`config.mk`:
```
export PLATFORM = asap7
export DESIGN_NAME = msl_tx_arbiter_flat
export DESIGN_NICKNAME = d
export VERILOG_FILES = /design/src/rtl/msl_tx_arbiter_if.sv /design/src/rtl/msl_tx_arbiter.sv /design/src/flat_wrapper.sv
export SDC_FILE = /design/constraint.sdc
export NUM_CORES = 1
export LEC_CHECK = 0
export BUFFER_PORTS_ARGS = -buffer_cell BUFx2_ASAP7_75t_R
export CAP_MARGIN = 10
export CORE_UTILIZATION = 40
export CORNER = TC
export CTS_BUF_LIST = BUFx8_ASAP7_75t_R
export CTS_CLUSTER_DIAMETER = 8
export CTS_CLUSTER_SIZE = 8
export DETAILED_ROUTE_END_ITERATION = 16
export GPL_TIMING_DRIVEN = 1
export PLACE_DENSITY = 0.61
export REMOVE_ABC_BUFFERS = 1
export SYNTH_ARGS = -nofsm -noshare
export SYNTH_HDL_FRONTEND = slang
export SYNTH_SLANG_ARGS = --single-unit
```
`constraint.sdc`:
```
# times in ps, capacitances in fF
create_clock -name i_clk -period 380 [get_ports i_clk]
set_clock_uncertainty 20 [all_clocks]
set_input_delay 19 -clock i_clk [delete_from_list [all_inputs] [get_ports i_clk]]
set_output_delay 19 -clock i_clk [all_outputs]
set_load 1 [all_outputs]
```
`src/rtl/msl_tx_arbiter_if.sv`:
```
// Requester and frame-sender signals shared by the MSL transmit arbiter.
// master = arbiter side, slave = requesters plus sender.
interface msl_tx_arbiter_if #(
   parameter int P_DATA_WIDTH = 8,
   parameter int P_NUM_REQ    = 4
);
   localparam int L_ID_W = $clog2(P_NUM_REQ);

   logic [P_NUM_REQ-1:0]              i_req_valid;
   logic [P_NUM_REQ*P_DATA_WIDTH-1:0] i_req_data;
   logic [P_NUM_REQ-1:0]              o_req_ready;
   logic                              o_tx_start;
   logic [P_DATA_WIDTH-1:0]           o_tx_data;
   logic [L_ID_W-1:0]                 o_tx_id;
   logic                              o_tx_abort;
   logic                              i_tx_busy;
   logic                              i_tx_done;

   modport master (
      input  i_req_valid, i_req_data, i_tx_busy, i_tx_done,
      output o_req_ready, o_tx_start, o_tx_data, o_tx_id, o_tx_abort
   );

   modport slave (
      output i_req_valid, i_req_data, i_tx_busy, i_tx_done,
      input  o_req_ready, o_tx_start, o_tx_data, o_tx_id, o_tx_abort
   );
endinterface

```
`src/rtl/msl_tx_arbiter.sv`:
```
// Round-robin scheduler sharing one MSL frame sender; valid seen idle -> ready +1 -> start +2.
// One frame in flight; requesters are held off until sender done or watchdog abort.
module msl_tx_arbiter #(
   parameter int P_DATA_WIDTH  = 8,
   parameter int P_NUM_REQ     = 4,
   parameter int P_TIMEOUT_CYC = 8_000_000
) (
   input  logic                  i_clk,
   input  logic                  i_rst_n,
   input  logic                  i_enable,
   msl_tx_arbiter_if.master      bus,
   output logic                  o_busy,
   output logic                  o_timeout,
   output logic [15:0]           o_frame_cnt
);
   localparam int L_ID_W  = $clog2(P_NUM_REQ);
   localparam int L_CNT_W = $clog2(P_TIMEOUT_CYC + 1);

   localparam logic [1:0] S_IDLE    = 2'd0;
   localparam logic [1:0] S_GRANT   = 2'd1;
   localparam logic [1:0] S_WAIT    = 2'd2;
   localparam logic [1:0] S_RECOVER = 2'd3;

   logic [1:0]              state_q, state_d;
   logic [L_ID_W-1:0]       id_q, id_d;
   logic [L_ID_W-1:0]       last_q, last_d;
   logic [P_DATA_WIDTH-1:0] data_q, data_d;
   logic [L_CNT_W-1:0]      cnt_q, cnt_d;
   logic [15:0]             frame_q, frame_d;
   logic                    start_q, start_d;
   logic                    abort_q, abort_d;

   logic                    win_vld;
   logic [L_ID_W-1:0]       win_id;
   logic [L_ID_W-1:0]       scan_id;
   logic [P_DATA_WIDTH-1:0] req_word [P_NUM_REQ];

   for (genvar k = 0; k < P_NUM_REQ; k++) begin : g_word
      assign req_word[k] = bus.i_req_data[k*P_DATA_WIDTH +: P_DATA_WIDTH];
   end

   // Scan starts one past the last served requester so every requester gets a turn.
   always_comb begin
      win_vld = 1'b0;
      win_id  = '0;
      scan_id = '0;
      for (int i = 1; i <= P_NUM_REQ; i++) begin
         scan_id = L_ID_W'((int'(last_q) + i) % P_NUM_REQ);
         if (!win_vld && bus.i_req_valid[scan_id]) begin
            win_vld = 1'b1;
            win_id  = scan_id;
         end
      end
   end

   always_comb begin
      state_d = state_q;
      id_d    = id_q;
      last_d  = last_q;
      data_d  = data_q;
      cnt_d   = cnt_q;
      frame_d = frame_q;
      start_d = 1'b0;
      abort_d = 1'b0;
      case (state_q)
         S_IDLE: begin
            if (i_enable && win_vld) begin
               id_d    = win_id;
               state_d = S_GRANT;
            end
         end
         S_GRANT: begin
            // A requester that drops valid here forfeits the slot without advancing the pointer.
            if (bus.i_req_valid[id_q]) begin
               data_d  = req_word[id_q];
               cnt_d   = '0;
               start_d = 1'b1;
               state_d = S_WAIT;
            end else begin
               state_d = S_IDLE;
            end
         end
         S_WAIT: begin
            cnt_d = cnt_q + L_CNT_W'(1);
            if (bus.i_tx_done) begin
               last_d  = id_q;
               frame_d = frame_q + 16'd1;
               state_d = S_IDLE;
            end else if (cnt_q == L_CNT_W'(P_TIMEOUT_CYC - 1)) begin
               last_d  = id_q;
               abort_d = 1'b1;
               state_d = S_RECOVER;
            end
         end
         S_RECOVER: begin
            if (!bus.i_tx_busy) begin
               state_d = S_IDLE;
            end
         end
         default: state_d = S_IDLE;
      endcase
   end

   always_ff @(posedge i_clk or negedge i_rst_n) begin
      if (!i_rst_n) begin
         state_q <= S_IDLE;
         id_q    <= '0;
         last_q  <= L_ID_W'(P_NUM_REQ - 1);
         data_q  <= '0;
         cnt_q   <= '0;
         frame_q <= '0;
         start_q <= 1'b0;
         abort_q <= 1'b0;
      end else begin
         state_q <= state_d;
         id_q    <= id_d;
         last_q  <= last_d;
         data_q  <= data_d;
         cnt_q   <= cnt_d;
         frame_q <= frame_d;
         start_q <= start_d;
         abort_q <= abort_d;
      end
   end

   assign bus.o_req_ready = (state_q == S_GRANT) ? (P_NUM_REQ'(1) << id_q) : '0;
   assign bus.o_tx_start  = start_q;
   assign bus.o_tx_data   = data_q;
   assign bus.o_tx_id     = id_q;
   assign bus.o_tx_abort  = abort_q;
   assign o_timeout       = abort_q;
   assign o_busy          = (state_q != S_IDLE);
   assign o_frame_cnt     = frame_q;
endmodule

```
`src/flat_wrapper.sv`:
```
// flat-port wrapper written by rule: the top's interface ports become plain ports
module msl_tx_arbiter_flat 
#(
   parameter int P_DATA_WIDTH  = 8,
   parameter int P_NUM_REQ     = 4,
   parameter int P_TIMEOUT_CYC = 8_000_000
)
  (i_clk, i_rst_n, i_enable, o_busy, o_timeout, o_frame_cnt, bus_i_req_valid, bus_i_req_data, bus_i_tx_busy, bus_i_tx_done, bus_o_req_ready, bus_o_tx_start, bus_o_tx_data, bus_o_tx_id, bus_o_tx_abort);
  msl_tx_arbiter_if #(.P_DATA_WIDTH(P_DATA_WIDTH), .P_NUM_REQ(P_NUM_REQ)) bus_i ();
  input  logic i_clk;
  input  logic i_rst_n;
  input  logic i_enable;
  output logic o_busy;
  output logic o_timeout;
  output logic [15:0] o_frame_cnt;
  input wire logic [$bits(bus_i.i_req_valid)-1:0] bus_i_req_valid;
  input wire logic [$bits(bus_i.i_req_data)-1:0] bus_i_req_data;
  input wire logic [$bits(bus_i.i_tx_busy)-1:0] bus_i_tx_busy;
  input wire logic [$bits(bus_i.i_tx_done)-1:0] bus_i_tx_done;
  output wire logic [$bits(bus_i.o_req_ready)-1:0] bus_o_req_ready;
  output wire logic [$bits(bus_i.o_tx_start)-1:0] bus_o_tx_start;
  output wire logic [$bits(bus_i.o_tx_data)-1:0] bus_o_tx_data;
  output wire logic [$bits(bus_i.o_tx_id)-1:0] bus_o_tx_id;
  output wire logic [$bits(bus_i.o_tx_abort)-1:0] bus_o_tx_abort;
  assign bus_i.i_req_valid = bus_i_req_valid;
  assign bus_i.i_req_data = bus_i_req_data;
  assign bus_i.i_tx_busy = bus_i_tx_busy;
  assign bus_i.i_tx_done = bus_i_tx_done;
  assign bus_o_req_ready = bus_i.o_req_ready;
  assign bus_o_tx_start = bus_i.o_tx_start;
  assign bus_o_tx_data = bus_i.o_tx_data;
  assign bus_o_tx_id = bus_i.o_tx_id;
  assign bus_o_tx_abort = bus_i.o_tx_abort;
  msl_tx_arbiter #(.P_DATA_WIDTH(P_DATA_WIDTH), .P_NUM_REQ(P_NUM_REQ), .P_TIMEOUT_CYC(P_TIMEOUT_CYC)) u_core (.i_clk(i_clk), .i_rst_n(i_rst_n), .i_enable(i_enable), .bus(bus_i), .o_busy(o_busy), .o_timeout(o_timeout), .o_frame_cnt(o_frame_cnt));
endmodule
```
==> results of run 1 <==
## sequential cells by signal, summed over array words and instances (netlist names)
register / cells
u_core.cnt_q: 23
u_core.o_frame_cnt: 16
u_core.bus.o_tx_data: 8
u_core.bus.o_tx_id: 2
u_core.last_q: 2
u_core.state_q: 2
u_core.bus.o_tx_abort: 1
u_core.bus.o_tx_start: 1
## worst register-to-register path, stage delays in order (launching register included)
cell and delay [ps]:
DFFASRHQNx1_ASAP7_75t_R 78, OR4x2_ASAP7_75t_R 64, OR3x1_ASAP7_75t_R 54, OR4x2_ASAP7_75t_R 60, OA211x2_ASAP7_75t_R 36, AO21x2_ASAP7_75t_R 26
## where the power goes
part           switching [mW]  internal, mW  total (mW)
combinational           0.168         0.160       0.328
sequential             0.0424         0.199       0.241
clock                  0.0564        0.0639       0.120
total                   0.267         0.423       0.690
## logic make-up (layout without fill, tap and decap cells)
group	count (synthesis)	in the layout
AND/OR/NAND/NOR	118	118
buffers and inverters	90	177
AO/OA/AOI/OAI	85	85
flip-flops	55	55
XOR/XNOR	16	16
other	1	55
## metrics by stage
| stage | utilization (%) | setup slack (ps) |
|---|---|---|
| floorplan | - | -79.20 |
| global route | 51.08 | 29.13 |
| detailed placement | 49.30 | 39.33 |
| global placement | 49.30 | 44.15 |
| finish | 51.08 | 36.47 |
| CTS | 50.96 | 37.09 |
## worst paths after layout
path,startpoint,end,slack [ps],depth (start not counted)
worst min register to register,u_core.bus.o_tx_data[0],u_core.bus.o_tx_data[0],36,1
worst max-delay path,u_core.cnt_q[1],u_core.cnt_q[20],36,5
max in group asynchronous,i_rst_n,u_core.cnt_q[4],264,5
worst min-delay path,bus_i_req_data[22],u_core.bus.o_tx_data[6],0.9,5
worst max register to register,u_core.cnt_q[1],u_core.cnt_q[20],36,5
min in group asynchronous,i_rst_n,u_core.last_q[1],6,5
## synthesized netlist by cell type
library cell,instances,area share [%]
AND2x2_ASAP7_75t_R,6,1.1
AND3x1_ASAP7_75t_R,9,1.6
AND4x1_ASAP7_75t_R,1,0.21
AO21x1_ASAP7_75t_R,14,2.5
AO21x2_ASAP7_75t_R,1,0.21
AO221x1_ASAP7_75t_R,1,0.30
AO32x1_ASAP7_75t_R,2,0.48
AOI211x1_ASAP7_75t_R,1,0.36
AOI21x1_ASAP7_75t_R,6,1.4
AOI22x1_ASAP7_75t_R,2,0.60
BUFx2_ASAP7_75t_R,13,1.9
BUFx3_ASAP7_75t_R,2,0.36
BUFx6f_ASAP7_75t_R,2,0.60
DFFASRHQNx1_ASAP7_75t_R,55,43
INVx1_ASAP7_75t_R,73,6.6
NAND2x1_ASAP7_75t_R,27,4.8
NOR2x1_ASAP7_75t_R,10,1.8
NOR3x1_ASAP7_75t_R,1,0.33
OA211x2_ASAP7_75t_R,24,5.7
OA21x2_ASAP7_75t_R,11,2.3
OA22x2_ASAP7_75t_R,1,0.30
OA31x2_ASAP7_75t_R,1,0.45
OAI21x1_ASAP7_75t_R,17,4.1
OAI22x1_ASAP7_75t_R,4,1.2
OR2x2_ASAP7_75t_R,9,1.6
OR3x1_ASAP7_75t_R,30,5.4
OR3x2_ASAP7_75t_R,2,0.42
OR4x1_ASAP7_75t_R,12,2.5
OR4x2_ASAP7_75t_R,2,0.48
OR5x1_ASAP7_75t_R,9,2.2
TIEHIx1_ASAP7_75t_R,1,0.090
XNOR2x2_ASAP7_75t_R,16,5.3
## layer usage
metal / vias up / track usage, %
M7: - / 0
M6: 2 / 0
M5: 2 / 1.820
M4: 36 / 2.167
M3: 212 / 13.81
M2: 2033 / 17.81
M1: 1451 / -
## final cells by class
cell class                      instances  area [um^2]  area share (%)
Tie cell                               55        2.406           3.978
Sequential cell                        55        20.85           34.47
Multi-Input combinational cell        219        23.23           38.40
Tap cell                               80        2.333           3.857
Timing Repair Buffer                   96        7.159           11.84
Clock buffer                            7        1.225           2.025
Inverter                               73        3.193           5.280
Clock inverter                          1      0.08748          0.1446
==> impl_metrics.csv, run 1 <==
group,metric,value,unit
outcome,run_status,"finished clean",
place,placedCellCount,567,
grt,wire_length_of_the_first_global_routing_pass,1599,um
pwr,report.power.total,689.9,uW
grt,grt_start_max_net_pins,36,
synth,syn-cell-area,48.73,um^2
min_path,hold_path.class,"input port to flop",
timing,hold-worst-slack,0.9145,ps
worst_setup_path,worstPathMaxFanout,8,
drt,wl_m4,107,um
worst_setup_path,crit_type,"flop to flop",
layout,layout_common_cells,"BUFx2_ASAP7_75t_R (85), INVx1_ASAP7_75t_R (73), DFFASRHQNx1_ASAP7_75t_R (55), TIEHIx1_ASAP7_75t_R (55), OR3x1_ASAP7_75t_R (30)",
drt,first_iter_violations,95,
pwr,pwr_density_cell,11410,mW/mm^2
drt,m3WireLength,465,um
place,place_hpwl,743.7,um
floorplan,die-area,170.0,um^2
clock_network,cts_tree,"done",
grt,groute.usage.overall,7.239,%
layout,growth_of_design_area_from_synthesis_to_finish,24.12,%
layout,ratio_of_cells_with_drive_above_1_in_the_final_layout,34.98,%
drt,drt_drc_violations_left,0,
timing,setup_tns,0,ps
layout,layout.cells.most_common,"BUFx2_ASAP7_75t_R",
place,placement.cell_area,58.36,um^2
timing,final_hold_viol_count,0,
synth,yosys_register_bits,55,
timing,fmax,2911,MHz
layout,layoutNonFillerInstCount,586,
worst_setup_path,critPathSlowestCell,"DFFASRHQNx1_ASAP7_75t_R",
worst_setup_path,worst_ep_required_time,405,ps
timing,slew-limit-headroom,51.25,%
clock_network,cts_max_level,2,
drt,dr.pass1.iters,4,
worst_setup_path,critPathCaptureType,"flop",
layout,finish.net_count,546,
drt,routed_wire_length_per_instance,1.720,um
layout,fill_cells,642,
layout,final_cell_area,60.48,um^2
timing,clock_period_minus_final_worst_setup_slack,343.5,ps
clock_network,cts-root-to-sink-buffers,2,
timing,report.final.setup_viol,0,
clock_network,worst_skew_pair.late_latency,50,ps
drt,detailed_route_wl,1008,um
floorplan,number_of_rows_in_the_core_area,40,
grt,first_global_vias,3431,
drt,antenna_violating_nets_post_route,0,
clock_network,clkSlewWorstSetupHoldPaths,20,ps
synth,yosys.area_share.adder,0,%
synth,synth_compound_area_share,19.96,%
drt,vias_per_cell,6.375,
place,place.port_buffers,74,
worst_setup_path,timing.critical_path.cells,"OR4x2 -> OR3x1 -> OR4x2 -> OA211x2 -> AO21x2",
pwr,vdd_ir_drop_max,6.349,mV
timing,grt_setup_unrepaired,"false",
clock_network,cts.repair.resized,0,
timing,period_share,90.40,%
synth,synth-seq-area-share,42.79,%
floorplan,floorplan.io_pins,75,
worst_setup_path,critical_path.most_common_cell,"OR4x2_ASAP7_75t_R",
worst_setup_path,critPathTopFamily,"simple AND/OR/NAND/NOR gates",
clock_network,postCtsHoldBufs,9,
clock_network,clock_sinks,55,
worst_setup_path,worst_ep_arrival_time,369,ps
clock_network,postCtsSetupBuffers,0,
grt,grt.overflow.total,0,
drt,route.vias.total,3736,
floorplan,fp.dieH,13.04,um
clock_network,cts.root.buffer_cell,"BUFx8_ASAP7_75t_R",
layout,antenna_diode_instance_count,0,
synth,synth_cell_type_count,32,
clock_network,cts_made_buffers,5,
synth,yosysWarningCount,1,
timing,worst_slew_pin_slew,156.0,ps
synth,syn-mean-instance-area,0.1335,um^2
run,drv.max_cap_violation_count,0,
synth,yosys.area_share.xor_xnor,5.266,%
synth,synth_comb_area_leader,"simple AND/OR/NAND/NOR gates",
worst_setup_path,cp_num_buf_inv,0,
place,globalplace.congestion,0.5158,
synth,synth_simple_gate_area_share,22.44,%
timing,number_of_max_slew_violations_in_the_final_report,0,
synth,syn_inst,365,
worst_setup_path,worstSetupStartpointType,"flop",
pwr,p_leak,41.33,nW
floorplan,fp.coreArea,118.4,um^2
worst_setup_path,crit_path_max_incr_delay,78,ps
drt,drt-m2-wl,404,um
floorplan,die_width,13.04,um
floorplan,starting_density_of_the_core,41.16,%
(Power assumes the default switching activity.)
==> inputs of run 2 (changes only) <==
- BUFFER_PORTS_ARGS: -buffer_cell BUFx2_ASAP7_75t_R -> -buffer_cell BUFx4_ASAP7_75t_R
==> run 2 against run 1 <==
Core utilization up 1.4 points. Die area unchanged. Design area up 2.7%. Fmax down 1.0%. Register-to-register slack worse by 4 ps.
==> impl_metrics.csv, run 2 (synthesis results as in run 1) <==
group,metric,value,unit
outcome,run_status,"finished clean",
place,globalplace.congestion,0.5086,
pwr,pwr_density_cell,11280,mW/mm^2
timing,report.final.setup_viol,0,
worst_setup_path,worstSetupStartpointType,"flop",
timing,clock_period_minus_final_worst_setup_slack,347.2,ps
layout,ratio_of_cells_with_drive_above_1_in_the_final_layout,34.26,%
floorplan,die-area,170.0,um^2
worst_setup_path,worst_ep_arrival_time,372,ps
grt,wire_length_of_the_first_global_routing_pass,1670,um
layout,layoutNonFillerInstCount,582,
grt,groute.usage.overall,7.518,%
floorplan,floorplan.io_pins,75,
layout,top_register,"u_core.cnt_q",
floorplan,fp.coreArea,118.4,um^2
layout,multi_input_gate_area,23.23,um^2
drt,route.vias.total,3752,
floorplan,starting_density_of_the_core,41.16,%
place,placedCellCount,566,
timing,grt_setup_unrepaired,"false",
clock_network,cts_max_level,2,
timing,period_share,91.36,%
run,drv.max_cap_violation_count,0,
worst_setup_path,worst_ep_required_time,405,ps
floorplan,fp.dieH,13.04,um
drt,vias_per_cell,6.447,
clock_network,clock_sinks,55,
timing,final_hold_viol_count,0,
worst_setup_path,worstPathMaxFanout,8,
layout,number_of_flip_flops_under_the_largest_register_name,23,
layout,fill_cells,684,
worst_setup_path,critPathCaptureType,"flop",
place,place_hpwl,762.3,um
clock_network,cts-root-to-sink-buffers,2,
clock_network,cts_tree,"done",
grt,grt.overflow.total,0,
clock_network,cts_made_buffers,5,
layout,growth_of_design_area_from_synthesis_to_finish,27.41,%
drt,detailed_route_wl,1027,um
layout,antenna_diode_instance_count,0,
layout,seqCellArea,20.85,um^2
clock_network,worst_skew_pair.late_latency,50,ps
layout,layout_common_cells,"INVx1_ASAP7_75t_R (74), BUFx4_ASAP7_75t_R (74), DFFASRHQNx1_ASAP7_75t_R (55), TIEHIx1_ASAP7_75t_R (55), OR3x1_ASAP7_75t_R (30)",
grt,first_global_vias,3497,
drt,drt_drc_violations_left,0,
place,placement.cell_area,60.43,um^2
timing,worst_slew_pin_slew,242.6,ps
grt,grt_start_max_net_pins,54,
drt,antenna_violating_nets_post_route,0,
place,place.port_buffers,74,
worst_setup_path,crit_type,"flop to flop",
clock_network,cts.root.buffer_cell,"BUFx8_ASAP7_75t_R",
min_path,hold_path.class,"input port to flop",
drt,drt-m2-wl,405,um
drt,wl_m4,102,um
drt,dr.pass1.iters,4,
pwr,report.power.total,700.4,uW
timing,hold-worst-slack,2.464,ps
floorplan,die_width,13.04,um
floorplan,number_of_rows_in_the_core_area,40,
timing,fmax,2881,MHz
clock_network,postCtsSetupBuffers,0,
timing,final_critical_path_setup_slack,32.85,ps
timing,slew-limit-headroom,24.20,%
drt,first_iter_violations,92,
timing,number_of_max_slew_violations_in_the_final_report,0,
layout,finish.net_count,542,
pwr,vdd_ir_drop_max,5.099,mV
pwr,p_leak,44.69,nW
layout,final_cell_area,62.08,um^2
drt,m3WireLength,489,um
drt,routed_wire_length_per_instance,1.765,um
layout,layout.core_utilization,52.44,%
clock_network,clkSlewWorstSetupHoldPaths,20,ps
place,placement.setup.worst_slack,37.99,ps
timing,setup_tns,0,ps
-- run 2: cell count changes in the layout (fill, tap and decap cells not counted) --
cell and change:
BUFx4_ASAP7_75t_R +74, BUFx8_ASAP7_75t_R -2, BUFx3_ASAP7_75t_R -1, INVx1_ASAP7_75t_R +1
INVx2_ASAP7_75t_R +1, BUFx2_ASAP7_75t_R -77
-- run 2: layout make-up --
class                   instances  share of cell area (%)
flip-flops and latches         55                   33.58
clock inverters                 3                  0.3053
inverters                      73                   5.143
multi-input cells             219                   37.41
tie cells                      55                   3.875
repair buffers                 92                   14.51
well taps                      80                   3.758
clock buffers                   5                   1.409
-- run 2: what timing repair did --
action / CTS / global route
hold buffers: 8 / 0
gates resized for setup: 0 / 0
hold endpoints to repair: 58 / 0
-- run 2: worst paths after layout --
kind                                         start                      end  slack, ps  cells past startpoint
setup / recovery                   u_core.cnt_q[1]         u_core.cnt_q[20]         33                      5
max in group asynchronous                  i_rst_n          u_core.cnt_q[8]        226                      5
setup reg to reg                   u_core.cnt_q[1]         u_core.cnt_q[20]         33                      5
min in group asynchronous                  i_rst_n         u_core.last_q[0]          9                      5
hold / removal                            i_enable    u_core.bus.o_tx_id[0]          2                      4
hold reg to reg            u_core.bus.o_tx_data[7]  u_core.bus.o_tx_data[7]         36                      1
-- run 2: power breakdown --
part / switching (mW) / internal [mW]
logic: 0.169 / 0.186
registers: 0.0434 / 0.199
clock network: 0.0563 / 0.0476
-- run 2: per-layer routing --
metal	track usage [%]	share of wire, %
M7	0	0
M5	1.918	2.9
M2	18.20	39
M3	14.71	48
M4	2.048	9.9
M6	0	0
-- run 2: critical path, stage by stage, from the launching register on --
cell and delay, ps:
DFFASRHQNx1_ASAP7_75t_R 79, OR4x2_ASAP7_75t_R 64, OR3x1_ASAP7_75t_R 55, OR4x2_ASAP7_75t_R 60, OA211x2_ASAP7_75t_R 36, AO21x2_ASAP7_75t_R 26
==> inputs of run 3 (changes only) <==
- BUFFER_PORTS_ARGS: -buffer_cell BUFx4_ASAP7_75t_R -> not set
- DONT_BUFFER_PORTS: not set -> 1
- PLACE_DENSITY: 0.61 -> 0.56
- TNS_END_PERCENT: not set -> 20
==> run 3 against run 2 <==
The flow now finishes with violations (hold timing). Design area decreased by 7.6%. Hold slack got worse by 13 ps. Sequential power about the same. Fmax increased by 3.8%. Global-route usage decreased by 0.45 points. Critical endpoint is now u_core.o_frame_cnt[15]. Largest cell class unchanged.
==> impl_metrics.csv, run 3 (synthesis results as in run 1) <==
group,metric,value,unit
clock_network,cts_made_buffers,5,
timing,slew-limit-headroom,18.38,%
worst_setup_path,critical_path.reg2reg.endpoint,"u_core.o_frame_cnt[15]",
floorplan,floorplan.io_pins,75,
place,placedCellCount,493,
worst_setup_path,worst_ep_required_time,393,ps
pwr,pwr_density_cell,11770,mW/mm^2
place,globalplace.congestion,0.5551,
layout,fill_cells,639,
floorplan,fp.dieH,13.04,um
layout,layout.cells.most_common,"INVx1_ASAP7_75t_R",
timing,grt_setup_unrepaired,"false",
layout,antenna_diode_instance_count,0,
run,drv.max_cap_violation_count,0,
place,placement.setup.worst_slack,50.07,ps
layout,ratio_of_cells_with_drive_above_1_in_the_final_layout,29.34,%
layout,top_register,"u_core.cnt_q",
layout,number_of_flip_flops_under_the_largest_register_name,23,
timing,fmax,2989,MHz
timing,number_of_max_slew_violations_in_the_final_report,0,
clock_network,worst_skew_pair.late_latency,50,ps
grt,grt_start_max_net_pins,56,
floorplan,starting_density_of_the_core,41.16,%
clock_network,clkSlewWorstSetupHoldPaths,19,ps
floorplan,die_width,13.04,um
pwr,report.power.total,675.6,uW
timing,report.final.setup_viol,0,
grt,groute.usage.overall,7.069,%
grt,wire_length_of_the_first_global_routing_pass,1569,um
layout,layout.core_utilization,48.47,%
place,place_hpwl,715.4,um
drt,routed_wire_length_per_instance,1.766,um
drt,first_iter_violations,78,
drt,detailed_route_wl,966,um
worst_setup_path,worst-r2r-cell-count,5,
worst_setup_path,critPathCaptureType,"flop",
outcome,violations,"hold timing",
worst_setup_path,worst_ep_arrival_time,347,ps
worst_setup_path,r2r_start,"u_core.o_frame_cnt[1]",
min_path,hold_path.class,"input port to asynchronous set/reset pin",
layout,finish.net_count,507,
worst_setup_path,crit_end,"u_core.o_frame_cnt[15]",
layout,layout_common_cells,"INVx1_ASAP7_75t_R (74), DFFASRHQNx1_ASAP7_75t_R (55), TIEHIx1_ASAP7_75t_R (55)",
drt,antenna_violating_nets_post_route,0,
worst_setup_path,timing.reg2reg.setup_slack,45,ps
layout,growth_of_design_area_from_synthesis_to_finish,17.77,%
timing,final_critical_path_setup_slack,45.40,ps
drt,route.vias.total,3529,
timing,worst_slew_pin_slew,261.2,ps
clock_network,cts_max_level,2,
clock_network,clock_sinks,55,
worst_setup_path,worstSetupStartpointType,"flop",
place,place.port_buffers,0,
timing,final_hold_viol_count,8,
outcome,run_status,"finished, violations left",
pwr,vdd_ir_drop_max,6.492,mV
layout,layoutNonFillerInstCount,547,
timing,period_share,88.05,%
grt,grt.overflow.total,0,
clock_network,cts-root-to-sink-buffers,2,
drt,dr.pass1.iters,3,
worst_setup_path,cp-startpoint,"u_core.o_frame_cnt[1]",
layout,final_cell_area,57.39,um^2
drt,vias_per_cell,6.452,
clock_network,cts.root.buffer_cell,"BUFx8_ASAP7_75t_R",
clock_network,cts_tree,"done",
timing,setup_tns,0,ps
timing,clock_period_minus_final_worst_setup_slack,334.6,ps
place,placement.cell_area,52.97,um^2
worst_setup_path,crit_type,"flop to flop",
clock_network,cts.repair.resized,0,
floorplan,die-area,170.0,um^2
drt,drt_drc_violations_left,0,
worst_setup_path,worstPathMaxFanout,10,
pwr,p_leak,38.77,nW
floorplan,fp.coreArea,118.4,um^2
grt,first_global_vias,3385,
floorplan,number_of_rows_in_the_core_area,40,
timing,hold-worst-slack,-10.62,ps
[run 3: changes by cell type in the layout (fill, tap and decap cells not counted), sizes merged]
cell  delta
BUF     -35
[run 3: cell type report]
type                    count  area (um^2)  area share, %
flip-flops and latches     55        20.85          36.33
well taps                  80        2.333          4.065
inverters                  73        3.193          5.564
repair buffers             57        4.316          7.520
multi-input cells         219        23.23          40.47
tie cells                  55        2.406          4.192
clock inverters             3       0.1895         0.3303
clock buffers               5       0.8748          1.524
[run 3: metal layers]
metal	part of all wire, %	routed length (um)	global-route usage (%)
M5	3.0	29	1.574
M4	11	104	2.286
M3	48	460	14.69
M6	0	0	0
M2	39	372	15.94
M7	0	0	0
[run 3: repair_timing]
item	in CTS	in global routing
setup buffers	0	0
hold buffers	46	0
hold endpoints to repair	68	0
[run 3: power by group]
group,internal [mW],total [mW],switching [mW]
logic,0.162,0.331,0.168
registers,0.199,0.242,0.0430
clock network,0.0478,0.103,0.0554
total,0.409,0.676,0.266
[run 3: worst max-delay path, stage by stage, from the launching register on]
cell	delay, ps
DFFASRHQNx1_ASAP7_75t_R	68
OR2x2_ASAP7_75t_R	33
OR5x1_ASAP7_75t_R	53
OR3x1_ASAP7_75t_R	58
OR5x1_ASAP7_75t_R	55
XNOR2x2_ASAP7_75t_R	30
[run 3: worst min-delay path by stage]
stage / from / to
floorplan: i_rst_n / u_core.last_q[0]
CTS: bus_i_req_valid[3] / u_core.bus.o_tx_id[0]
global route: bus_i_req_valid[3] / u_core.bus.o_tx_id[0]
detailed placement: i_rst_n / u_core.o_frame_cnt[13]
finish: i_rst_n / u_core.o_frame_cnt[13]
global placement: i_rst_n / u_core.o_frame_cnt[13]
